$ cat config.mk
export PLATFORM = asap7
export DESIGN_NAME = adc_spi_scan
export DESIGN_NICKNAME = d
export VERILOG_FILES = /design/src/rtl/adc_spi_scan.sv
export SDC_FILE = /design/constraint.sdc
export NUM_CORES = 1
export LEC_CHECK = 0
export BUFFER_PORTS_ARGS = -buffer_cell BUFx2_ASAP7_75t_R
export CORE_MARGIN = 2.5
export CORE_UTILIZATION = 45
export CORNER = WC
export DETAILED_ROUTE_END_ITERATION = 8
export GPL_TIMING_DRIVEN = 0
export PLACE_DENSITY = 0.67
export SYNTH_ARGS = -nofsm -noshare
export SYNTH_HDL_FRONTEND = slang
export SYNTH_SLANG_ARGS = --single-unit
$ cat constraint.sdc
# times in ps, capacitances in fF
create_clock -name clk -period 441 [get_ports clk]
set_input_delay 88.2 -clock clk [delete_from_list [all_inputs] [get_ports clk]]
set_output_delay 88.2 -clock clk [all_outputs]
set_load 5 [all_outputs]
$ cat src/rtl/adc_spi_scan.sv
// SPI master for an MCP3204/3208-class 12-bit ADC in single-ended mode.
// Round-robin scans channels 0..NUM_CH-1 and strobes out one sample per frame.
module adc_spi_scan #(
  parameter int unsigned NUM_CH  = 4,
  parameter int unsigned CLK_DIV = 12,
  parameter int unsigned CS_GAP  = 24
) (
  input  logic        clk,
  input  logic        reset,
  input  logic        ena,
  output logic        adc_cs,
  output logic        adc_clk,
  output logic        adc_si,
  input  logic        adc_so,
  output logic [11:0] adc_val,
  output logic [2:0]  adc_ch,
  output logic        adc_valid
);

  localparam int unsigned DIV_W = (CLK_DIV > 1) ? $clog2(CLK_DIV) : 1;
  localparam int unsigned GAP_W = (CS_GAP > 1) ? $clog2(CS_GAP) : 1;

  localparam logic [DIV_W-1:0] DIV_LAST  = DIV_W'(CLK_DIV - 1);
  localparam logic [GAP_W-1:0] GAP_LAST  = GAP_W'(CS_GAP - 1);
  localparam logic [2:0]       CH_LAST   = 3'(NUM_CH - 1);
  localparam logic [4:0]       K_LAST    = 5'd18;
  localparam logic [4:0]       K_DATA    = 5'd7;
  localparam logic [4:0]       K_CMD_END = 5'd5;

  typedef enum logic [1:0] {
    S_IDLE,
    S_LOW,
    S_HIGH,
    S_GAP
  } state_e;

  state_e           state_q, state_d;
  logic [DIV_W-1:0] div_q, div_d;
  logic [GAP_W-1:0] gap_q, gap_d;
  logic [4:0]       k_q, k_d;
  logic [2:0]       ptr_q, ptr_d;
  logic [11:0]      shift_q, shift_d;
  logic             cs_q, cs_d;
  logic             sck_q, sck_d;
  logic             si_q, si_d;
  logic [11:0]      val_q, val_d;
  logic [2:0]       ch_q, ch_d;
  logic             valid_q, valid_d;

  // Command goes out start bit first: k=0 start, k=1 SGL, k=2..4 ch[2:0].
  function automatic logic cmd_bit(input logic [2:0] ch, input logic [4:0] k);
    logic [4:0] cmd;
    cmd = {1'b1, 1'b1, ch};
    cmd_bit = (k < K_CMD_END) ? cmd[3'(5'd4 - k)] : 1'b0;
  endfunction

  always_comb begin
    state_d = state_q;
    div_d   = div_q;
    gap_d   = gap_q;
    k_d     = k_q;
    ptr_d   = ptr_q;
    shift_d = shift_q;
    cs_d    = cs_q;
    sck_d   = sck_q;
    si_d    = si_q;
    val_d   = val_q;
    ch_d    = ch_q;
    valid_d = 1'b0;

    case (state_q)
      S_IDLE: begin
        cs_d  = 1'b1;
        sck_d = 1'b0;
        si_d  = 1'b0;
        if (ena) begin
          state_d = S_LOW;
          k_d     = '0;
          div_d   = '0;
          cs_d    = 1'b0;
          si_d    = cmd_bit(ptr_q, 5'd0);
        end
      end

      S_LOW: begin
        if (div_q == DIV_LAST) begin
          state_d = S_HIGH;
          div_d   = '0;
          sck_d   = 1'b1;
          // DOUT is captured on the clk that raises SCK, data bits only.
          if (k_q >= K_DATA) begin
            shift_d = {shift_q[10:0], adc_so};
          end
        end else begin
          div_d = div_q + 1'b1;
        end
      end

      S_HIGH: begin
        if (div_q == DIV_LAST) begin
          div_d = '0;
          sck_d = 1'b0;
          if (k_q == K_LAST) begin
            state_d = S_GAP;
            gap_d   = '0;
            cs_d    = 1'b1;
            si_d    = 1'b0;
            val_d   = shift_q;
            ch_d    = ptr_q;
            valid_d = 1'b1;
            ptr_d   = (ptr_q == CH_LAST) ? 3'd0 : ptr_q + 3'd1;
          end else begin
            state_d = S_LOW;
            k_d     = k_q + 5'd1;
            si_d    = cmd_bit(ptr_q, k_q + 5'd1);
          end
        end else begin
          div_d = div_q + 1'b1;
        end
      end

      S_GAP: begin
        cs_d  = 1'b1;
        sck_d = 1'b0;
        si_d  = 1'b0;
        if (gap_q == GAP_LAST) begin
          state_d = S_IDLE;
        end else begin
          gap_d = gap_q + 1'b1;
        end
      end

      default: state_d = S_IDLE;
    endcase
  end

  always_ff @(posedge clk) begin
    if (reset) begin
      state_q <= S_IDLE;
      div_q   <= '0;
      gap_q   <= '0;
      k_q     <= '0;
      ptr_q   <= '0;
      shift_q <= '0;
      cs_q    <= 1'b1;
      sck_q   <= 1'b0;
      si_q    <= 1'b0;
      val_q   <= '0;
      ch_q    <= '0;
      valid_q <= 1'b0;
    end else begin
      state_q <= state_d;
      div_q   <= div_d;
      gap_q   <= gap_d;
      k_q     <= k_d;
      ptr_q   <= ptr_d;
      shift_q <= shift_d;
      cs_q    <= cs_d;
      sck_q   <= sck_d;
      si_q    <= si_d;
      val_q   <= val_d;
      ch_q    <= ch_d;
      valid_q <= valid_d;
    end
  end

  assign adc_cs    = cs_q;
  assign adc_clk   = sck_q;
  assign adc_si    = si_q;
  assign adc_val   = val_q;
  assign adc_ch    = ch_q;
  assign adc_valid = valid_q;

endmodule

==> run metrics, run 1 <==
max-slew violation count 0; drt pass-1 iters 3; Cells after Synth roughly 310; TNS Setup -20.9 ps; M4 Wirelength between 40 and 50 um; Lkg Pwr ~680 nW; RSZ-0062 raised after global routing yes; vias after detailed routing 2649; Mapped Avg Cell Area 0.125 sq um; Slew Limit Headroom between 70% and 80%; GR Util All Layers under 10%; die height between 10 and 15 um; Port Buffer Count 22; pre-CTS WS -20.4 ps; DRC errors left 0; final wirelength between 700 and 800 um; pwr/cell area 3820 nW/um^2; share of cells above drive strength 1 between 40% and 50%; CTS tree done; status complete, but fails checks; switching share of total power 26.4%; Worst Hold Class input pin to flip-flop; DP HPWL between 500 and 600 um; vias in the first global route ~2400; Max Clock Freq 2240 MHz; Clock Tree Buf Depth 2; Reg power frac between 60% and 70%; I/O pin count 23; Max VDD drop ~1.4 mV; synthesized area 39.1 sq um; Logic pwr share 8.1%; Max FO, Critical Path 5; max-cap violations 0; Overflow after GRT 0; Core ar. 82.3 sq um; Die Area 205 sq um; register area share after synthesis 37.3%; CTS clk-pin slew, worst paths ~79 ps; GP Congestion about 0.57; synthesized flop and latch total 50; worst setup margin -4.50 ps; ant diodes 0; clock share of power 29.6%; Num CTS Buffers 5; Final min period around 450 ps; Critical Path AT around 510 ps; M3 WL 318 um; average wire per cell in the routed design 1.66 um; clk_skew 11.0 ps; Psw ~0.045 mW; area grow syn2layout 14.2%; endpoints failing setup 5; count of different cell masters after synthesis 28; CP endpoint kind flip-flop; Die Wd roughly 14 um; CP required 510 ps; First DRT Iteration DRCs just under 60; largest net degree at the start of global routing 18; Yosys warnings 1; Placement Rows 33; Worst Tran Pin Value between 80 and 90 ps; first-pass GRT wire length ~1100 um; DRT M2 WL ~320 um; TritonCTS Sinks 50; worst skew pair latency between 90 and 100 ps; Worst Setup Start Kind flip-flop; period utilisation layout 101%; post-layout util around 54%; Int Pwr about 0.12 mW; Final Hold Fails 0; root buffer cell BUFx2; nets between 300 and 400; CP Class flip-flop to flip-flop; Post-Syn Nets 317; H-tree levels 2; DR vias/cell about 6.3; Routed Antenna Nets 0; initial core utilization about 48%; violated checks negative setup slack
[flip-flops by register name, summed over array words and instances (netlist names), 2 cells and up]
signal and flops:
div_q 4, shift_q 12, adc_val 12, gap_q 5, k_q 5, state_q 2
adc_ch 3, ptr_q 3
[metal layers]
layer	share of wire, %	vias to the layer above	global-route usage [%]
M6	0	0	0
M5	2.4	0	0.984
M2	45	1422	9.84
M1	-	1102	-
M4	6.8	17	1.36
M7	0	-	0
M3	45	108	7.59
[timing repair]
item / 4_1_cts / 5_1_grt
resized for setup: 6 / 7
hold buffers: 0 / 0
pin swaps: 12 / 9
endpoints found under the setup margin: 28 / 19
setup buffers: 18 / 6
cloned: 3 / 1
hold endpoints to repair: 0 / 0
[power groups by stage]
| stage | clock (mW) | combinational [mW] | sequential [mW] |
|---|---|---|---|
| floorplan | 0 | 0.0110 | 0.111 |
| global placement | 0 | 0.0133 | 0.111 |
| detailed placement | 0 | 0.0134 | 0.111 |
| CTS | 0.0519 | 0.0138 | 0.106 |
| global route | 0.0548 | 0.0146 | 0.107 |
| finish | 0.0505 | 0.0138 | 0.106 |
[placed cells by master (no fill, tap or decap), drive strengths merged, types with 3 or more instances in the layout]
| cell type | count |
|---|---|
| OA21 | 9 |
| OR3 | 12 |
| DFFHQN | 50 |
| OR4 | 4 |
| OA211 | 34 |
| NOR2 | 7 |
| AND3 | 12 |
| NAND2 | 38 |
| AOI211 | 4 |
| XNOR2 | 3 |
| AO21 | 10 |
| OR5 | 4 |
| BUF | 88 |
| AND2 | 8 |
| AOI21 | 5 |
| OR2 | 8 |
| INV | 45 |
| OAI21 | 9 |
[logic make-up (layout without fill, tap and decap cells)]
group | Yosys count | after routing | synth area share [%]
simple gates | 96 | 96 | 22.7
buf+inv | 90 | 134 | 17.2
compound gates | 74 | 74 | 21.6
flops | 50 | 50 | 37.3
xor+xnor | 3 | 3 | 1.23
[area by class of cell]
class	count	area, sq um
Tap cell	66	1.92
Fill cell	433	37.6
Multi-Input combinational cell	173	18.1
Buffer	34	3.50
Sequential cell	50	14.6
Inverter	43	1.90
Clock buffer	5	0.365
Timing Repair Buffer	49	3.88
Clock inverter	3	0.496
[through the flow]
step	cells	area (sq um)	hold WS, ps	total power, mW
floorplan	313	39.1	82.6	0.122
global placement	401	42.7	85.7	0.124
detailed placement	401	42.7	87.5	0.124
CTS	420	44.0	30.3	0.172
global route	423	44.7	26.1	0.176
finish	423	44.7	33.4	0.171
[worst max-delay path, stage by stage, from the launching register on]
cell,delay (ps)
DFFHQNx1,98
BUFx6f,35
OR2x6,41
OR5x1,94
BUFx6f,40
NOR2x2,23
BUFx6f,31
BUFx6f,23
OA211x2,36
[cells in the mapped netlist]
cell / count / share of area [%]
OR2x6: 2 / 0.89
AO32x1: 2 / 0.60
INVx1: 42 / 4.7
NAND2x1: 38 / 8.5
OA21x2: 9 / 2.3
DFFHQNx1: 50 / 37
AND5x1: 1 / 0.30
OR5x1: 4 / 1.2
BUFx2: 22 / 4.1
AOI211x1: 4 / 1.8
NOR2x1: 6 / 1.3
NOR2x2: 1 / 0.37
AND3x1: 12 / 2.7
OR2x2: 6 / 1.3
BUFx6f: 15 / 5.6
AOI22x1: 1 / 0.37
BUFx12f: 1 / 0.67
AO21x1: 10 / 2.2
OA211x2: 34 / 10
OR4x1: 4 / 1.0
OR3x1: 12 / 2.7
AND4x1: 2 / 0.52
AOI21x1: 5 / 1.5
INVx2: 1 / 0.15
BUFx3: 9 / 2.0
AND2x2: 8 / 1.8
OAI21x1: 9 / 2.7
XNOR2x2: 3 / 1.2
[final timing paths]
check / start / to / slack [ps] / cells past startpoint
setup / recovery: div_q[0] / shift_q[1] / -4 / 8
hold / removal: adc_so / shift_q[0] / 33 / 2
setup reg to reg: div_q[0] / shift_q[1] / -4 / 8
hold reg to reg: adc_clk / adc_clk / 84 / 1
(Power assumes the default switching activity.)
==> run 2, diff against run 1 <==
--- a/config.mk
+++ b/config.mk
@@ -7,11 +7,10 @@
 export LEC_CHECK = 0
 export BUFFER_PORTS_ARGS = -buffer_cell BUFx2_ASAP7_75t_R
 export CORE_MARGIN = 2.5
-export CORE_UTILIZATION = 45
+export CORE_UTILIZATION = 54
 export CORNER = WC
 export DETAILED_ROUTE_END_ITERATION = 8
-export GPL_TIMING_DRIVEN = 0
-export PLACE_DENSITY = 0.67
+export PLACE_DENSITY = 0.78
 export SYNTH_ARGS = -nofsm -noshare
 export SYNTH_HDL_FRONTEND = slang
 export SYNTH_SLANG_ARGS = --single-unit
==> run 2 against run 1 <==
  * The run now ends clean
  * Wire length decreased by 14%
  * Sequential share of layout area increased by 4.0 points
  * Flip-flop and latch count unchanged
  * Critical path depth decreased by 3
  * Clock power increased by 32%
  * Total power increased by 8.7%
  * Critical path type unchanged
  * Critical endpoint is now adc_val[8]
  * Largest power group unchanged
==> run metrics, run 2 (synthesis results as in run 1) <==
status finished, final reports clean (was complete, but fails checks); Worst Tran Pin Value 126 ps (was 86.4 ps); CP Class flip-flop to flip-flop (unchanged); initial core utilization 57.4% (was 47.6%); DP HPWL 460 um (was 501 um); average wire per cell in the routed design 1.64 um (was 1.66 um); reg2reg path depth 5 (was 8); fin area 39.8 sq um (was 44.7 sq um); share of cells above drive strength 1 35.0% (was 44.0%); final wirelength 607 um (was 703 um); Lkg Pwr 531 nW (was 678 nW); Core ar. 68.2 sq um (was 82.3 sq um); worst skew pair latency 88 ps (was 90 ps); CTS resizes 0 (was 6); Worst path most repeated cell AND3x1 (was BUFx6f); RSZ-0062 raised after global routing no (was yes); clk_skew 11.4 ps (was 11.0 ps); M3 WL 274 um (was 318 um); Worst Setup Start Kind flip-flop (unchanged); vias after detailed routing 2370 (was 2649); CTS clk-pin slew, worst paths 76 ps (was 79 ps); Final Hold Fails 0 (unchanged); TritonCTS Sinks 50 (unchanged); DR vias/cell 6.39 (was 6.26); ant diodes 0 (unchanged); DRC errors left 0 (unchanged); GP Congestion 0.556 (was 0.565); worst-path cell chain INVx1 -> AND3x1 -> AND3x1 -> BUFx3 -> OA211x2 (was BUFx6f -> OR2x6 -> OR5x1 -> BUFx6f -> NOR2x2 -> BUFx6f -> BUFx6f -> OA211x2); TNS Setup 0 ps (was -20.9 ps); Final min period 423 ps (was 445 ps); Worst Hold Class input pin to flip-flop (unchanged); Die Wd 13.5 um (was 14.3 um); first-pass GRT wire length 981 um (was 1120 um); delay-heaviest family, CP simple AND/OR/NAND/NOR gates (unchanged); Max VDD drop 1.42 mV (was 1.41 mV); DRT M2 WL 263 um (was 319 um); period utilisation layout 95.9% (was 101%); commonest cells after routing, fill and taps aside DFFHQNx1 (50), INVx1 (42), BUFx2 (40) (was BUFx2 (63), DFFHQNx1 (50), INVx1 (42)); CTS tree done (unchanged); Num CTS Buffers 5 (unchanged); Max FO, Critical Path 23 (was 5); leading cell type in the layout, fill and taps excluded DFFHQNx1 (was BUFx2); Reg2Reg Launch Point div_q[3] (was div_q[0]); Post-Place Cell Area 38.5 sq um (was 42.7 sq um); die height 13.5 um (was 14.3 um); slowest stage delay, CP 112 ps (was 98 ps); drt pass-1 iters 3 (unchanged); FF-to-FF setup slack 18 ps (was -4 ps); endpoints failing setup 0 (was 5); First DRT Iteration DRCs 90 (was 58); Clock Tree Buf Depth 2 (unchanged); I/O pin count 23 (unchanged); Fill cells 357 (was 433); highest metal used M5 (unchanged); largest net degree at the start of global routing 28 (was 18); nets 314 (was 360); Max Clock Freq 2360 MHz (was 2240 MHz); root buffer cell BUFx2 (unchanged); area grow syn2layout 1.71% (was 14.2%); min-delay src reset (was adc_so); CP endpoint kind flip-flop (unchanged); Port Buffer Count 22 (unchanged); GR Util All Layers 4.09% (was 4.08%); Placement Rows 30 (was 33); pwr/cell area 4660 nW/um^2 (was 3820 nW/um^2); max-cap violations 0 (unchanged); CP required 508 ps (was 510 ps); vias in the first global route 2140 (was 2437); hold depth 2 (unchanged); CP Buf/Inv Count 2 (was 4); Routed Antenna Nets 0 (unchanged); Die Area 183 sq um (was 205 sq um); max-slew violation count 0 (unchanged); Slew Limit Headroom 60.6% (was 73.0%); M4 Wirelength 50 um (was 48 um); worst-path cell with the longest stage delay DFFHQNx1 (unchanged); Critical Path AT 490 ps (was 515 ps); Reg-to-Reg End adc_val[8] (was shift_q[1]); H-tree levels 2 (unchanged); Worst Hold End gap_q[2] (was shift_q[0]); Overflow after GRT 0 (unchanged)
run 2: cell types whose count changed in the layout (fill, tap and decap cells not counted), sizes merged:
cell     before  now
INV          45   44
BUF          88   44
CKINVDC       1    0
run 2: worst reg2reg max path, stage delays in order (launching register included):
cell	delay, ps
DFFHQNx1	112
INVx1	44
AND3x1	64
AND3x1	52
BUFx3	66
OA211x2	64
run 2: worst max-delay path by stage:
stage                     startpoint  slack, ps  cells past startpoint           to
final                       div_q[3]         18                      5   adc_val[8]
after global routing          k_q[3]          4                      5   adc_val[5]
after CTS                     k_q[0]         15                      5   adc_val[5]
after detailed placement      k_q[0]         25                      5   adc_val[5]
after global placement        k_q[2]         34                      5   adc_val[9]
after floorplan             div_q[1]          3                      8  shift_q[10]
run 2: layout make-up:
type,instances,area (sq um),area share [%]
clock buffers,7,0.919,2.31
well taps,60,1.75,4.40
multi-input cells,173,17.8,44.8
repair buffers,37,2.73,6.85
inverters,43,1.90,4.76
flip-flops and latches,50,14.6,36.6
clock inverters,1,0.117,0.293
run 2: per-stage QoR:
stage	worst slack [ps]	hold slack [ps]	total power, mW	utilization [%]	cells
after floorplan	3.02	82.6	0.122	-	313
after global placement	34.1	85.9	0.123	56.4	359
after detailed placement	24.6	87.1	0.123	56.4	359
after CTS	15.4	21.9	0.187	57.9	367
after global routing	3.96	18.7	0.191	58.3	371
final	18.0	23.6	0.186	58.3	371
run 2: per-layer routing:
| layer | vias up | track usage, % |
|---|---|---|
| M6 | 0 | 0 |
| M1 | 1010 | - |
| M4 | 22 | 1.49 |
| M7 | - | 0 |
| M5 | 0 | 1.27 |
| M3 | 107 | 7.32 |
| M2 | 1231 | 9.89 |
run 2: power by group:
| group | internal, mW | switching [mW] | leakage [nW] |
|---|---|---|---|
| Clock | 0.0317 | 0.0352 | 18.6 |
| Combinational | 0.00488 | 0.00672 | 386 |
| Sequential | 0.106 | 0.000570 | 127 |
| Total | 0.143 | 0.0424 | 531 |
run 2: timing repair:
item	4_1_cts	5_1_grt
endpoints found under the setup margin	0	3
setup buffers	0	4
hold buffers	0	0
==> run 3, diff against run 2 <==
--- a/config.mk
+++ b/config.mk
@@ -6,8 +6,10 @@
 export NUM_CORES = 1
 export LEC_CHECK = 0
 export BUFFER_PORTS_ARGS = -buffer_cell BUFx2_ASAP7_75t_R
+export CELL_PAD_IN_SITES_DETAIL_PLACEMENT = 1
+export CELL_PAD_IN_SITES_GLOBAL_PLACEMENT = 2
 export CORE_MARGIN = 2.5
-export CORE_UTILIZATION = 54
+export CORE_UTILIZATION = 36
 export CORNER = WC
 export DETAILED_ROUTE_END_ITERATION = 8
 export PLACE_DENSITY = 0.78
==> run 3 against run 2 <==
  * Final cell count is 3.0% higher
  * Largest power group unchanged
  * First-iteration DRC count down 10%
  * Clock skew fell by 0.30 ps
  * Sequential power hardly changed
  * Worst setup slack better by 0.83 ps
  * Highest routed layer unchanged
  * Wire length rose by 11%
  * Critical path type unchanged
  * Via count up 2.1%
  * Combinational power about the same
==> run metrics, run 3 (synthesis results as in run 1) <==
pwr/cell area 4310 nW/um^2 (was 4660 nW/um^2); Max Clock Freq 2370 MHz (was 2360 MHz); Die Wd 15.4 um (was 13.5 um); TNS Setup 0 ps (unchanged); I/O pin count 23 (unchanged); postcts setup bufs 0 (unchanged); clk_skew 11.1 ps (was 11.4 ps); CP endpoint kind flip-flop (unchanged); status finished, final reports clean (unchanged); GR Util All Layers 3.43% (was 4.09%); Worst Setup Start Kind flip-flop (unchanged); DP HPWL 503 um (was 460 um); Clock Tree Buf Depth 2 (unchanged); CTS clk-pin slew, worst paths 74 ps (was 76 ps); Worst path most repeated cell OR3x1 (was AND3x1); CP Class flip-flop to flip-flop (unchanged); endpoints failing setup 0 (unchanged); CTS hold repair buffers 0 (unchanged); DRC errors left 0 (unchanged); Die Area 238 sq um (was 183 sq um); Routed Antenna Nets 0 (unchanged); H-tree levels 2 (unchanged); Slew Limit Headroom 55.2% (was 60.6%); worst-path cell with the longest stage delay DFFHQNx1 (unchanged); max-slew violation count 0 (unchanged); max-cap violations 0 (unchanged); Worst Tran Pin Value 143 ps (was 126 ps); M4 Wirelength 40 um (was 50 um); average wire per cell in the routed design 1.76 um (was 1.64 um); fin area 39.8 sq um (about the same); Port Buffer Count 22 (unchanged); nets 312 (was 314); largest net degree at the start of global routing 26 (was 28); TritonCTS Sinks 50 (unchanged); Placement Rows 37 (was 30); worst skew pair latency 89 ps (was 88 ps); DRT M2 WL 308 um (was 263 um); DR vias/cell 6.33 (was 6.39); final wirelength 672 um (was 607 um); RSZ-0062 raised after global routing no (unchanged); First DRT Iteration DRCs 81 (was 90); leading cell type in the layout, fill and taps excluded DFFHQNx1 (unchanged); commonest cells after routing, fill and taps aside DFFHQNx1 (50), INVx1 (42), NAND2x1 (38), BUFx2 (38), OA211x2 (34) (was DFFHQNx1 (50), INVx1 (42), BUFx2 (40)); Multi-input gate area 17.8 sq um (unchanged); Critical Path AT 491 ps (was 490 ps); Lkg Pwr 526 nW (was 531 nW); ant diodes 0 (unchanged); Core ar. 104 sq um (was 68.2 sq um); root buffer cell BUFx2 (unchanged); CTS resizes 0 (unchanged); delay-heaviest family, CP simple AND/OR/NAND/NOR gates (unchanged); CTS tree done (unchanged); initial core utilization 37.8% (was 57.4%); Fill cells 635 (was 357); M3 WL 307 um (was 274 um); period utilisation layout 95.7% (was 95.9%); Worst Hold Class input pin to flip-flop (unchanged); Final Hold Fails 0 (unchanged); worst-path cell chain INVx1 -> OR3x1 -> OR3x1 -> NAND2x1 -> OA211x2 (was INVx1 -> AND3x1 -> AND3x1 -> BUFx3 -> OA211x2); die height 15.4 um (was 13.5 um); area grow syn2layout 1.79% (was 1.71%); vias in the first global route 2324 (was 2140); Overflow after GRT 0 (unchanged); CP required 510 ps (was 508 ps); area taken by flip-flops and latches 14.6 sq um (unchanged); first-pass GRT wire length 1100 um (was 981 um); GP Congestion 0.547 (was 0.556); share of cells above drive strength 1 34.4% (was 35.0%); Max FO, Critical Path 10 (was 23); drt pass-1 iters 4 (was 3); slowest stage delay, CP 118 ps (was 112 ps); vias after detailed routing 2419 (was 2370); CP Buf/Inv Count 1 (was 2); Num CTS Buffers 5 (unchanged); Final min period 422 ps (was 423 ps); Post-Place Cell Area 39.1 sq um (was 38.5 sq um); Max VDD drop 1.67 mV (was 1.42 mV)
-- run 3: cell count changes in the layout (fill, tap and decap cells not counted), sizes merged --
cell,before,now
BUF,44,41
-- run 3: layout make-up --
cell class | count | area share (%)
Multi-Input combinational cell | 173 | 44.7
Sequential cell | 50 | 36.6
Timing Repair Buffer | 35 | 6.77
Tap cell | 74 | 5.42
Inverter | 43 | 4.76
Clock buffer | 6 | 1.43
Clock inverter | 1 | 0.293
-- run 3: through the flow --
step | setup slack, ps | std cells | utilization (%) | power [mW] | hold slack [ps]
global route | 2.77 | 382 | 38.5 | 0.176 | 14.6
detailed placement | 30.7 | 374 | 37.7 | 0.123 | 87.6
global placement | 34.3 | 374 | 37.7 | 0.123 | 85.7
finish | 18.8 | 382 | 38.5 | 0.172 | 20.5
CTS | 16.8 | 381 | 38.4 | 0.173 | 17.6
floorplan | 3.02 | 313 | - | 0.122 | 82.6
-- run 3: worst paths after layout --
| path | start | end | slack [ps] | depth (start not counted) |
|---|---|---|---|---|
| worst max-delay path | div_q[2] | adc_val[7] | 19 | 5 |
| worst min-delay path | reset | gap_q[2] | 20 | 2 |
| worst max register to register | div_q[2] | adc_val[7] | 19 | 5 |
| worst min register to register | adc_clk | adc_clk | 86 | 1 |
-- run 3: power breakdown --
group / switching, mW / internal (mW)
logic: 0.00665 / 0.00487
clock network: 0.0349 / 0.0182
registers: 0.000548 / 0.106
-- run 3: layer usage --
layer,global-route usage [%],share of wire [%]
M2,8.09,46
M4,1.36,6.0
M7,0,0
M5,0.922,2.2
M3,6.30,46
M6,0,0
-- run 3: worst reg2reg max path: cells and delay by family, from the launching register on --
| family | cells | stage delay, ps |
|---|---|---|
| AOI/OAI and AO/OA | 1 | 43 |
| buffers and inverters | 1 | 40 |
| DFF | 1 | 118 |
| and+or+nand+nor | 3 | 201 |
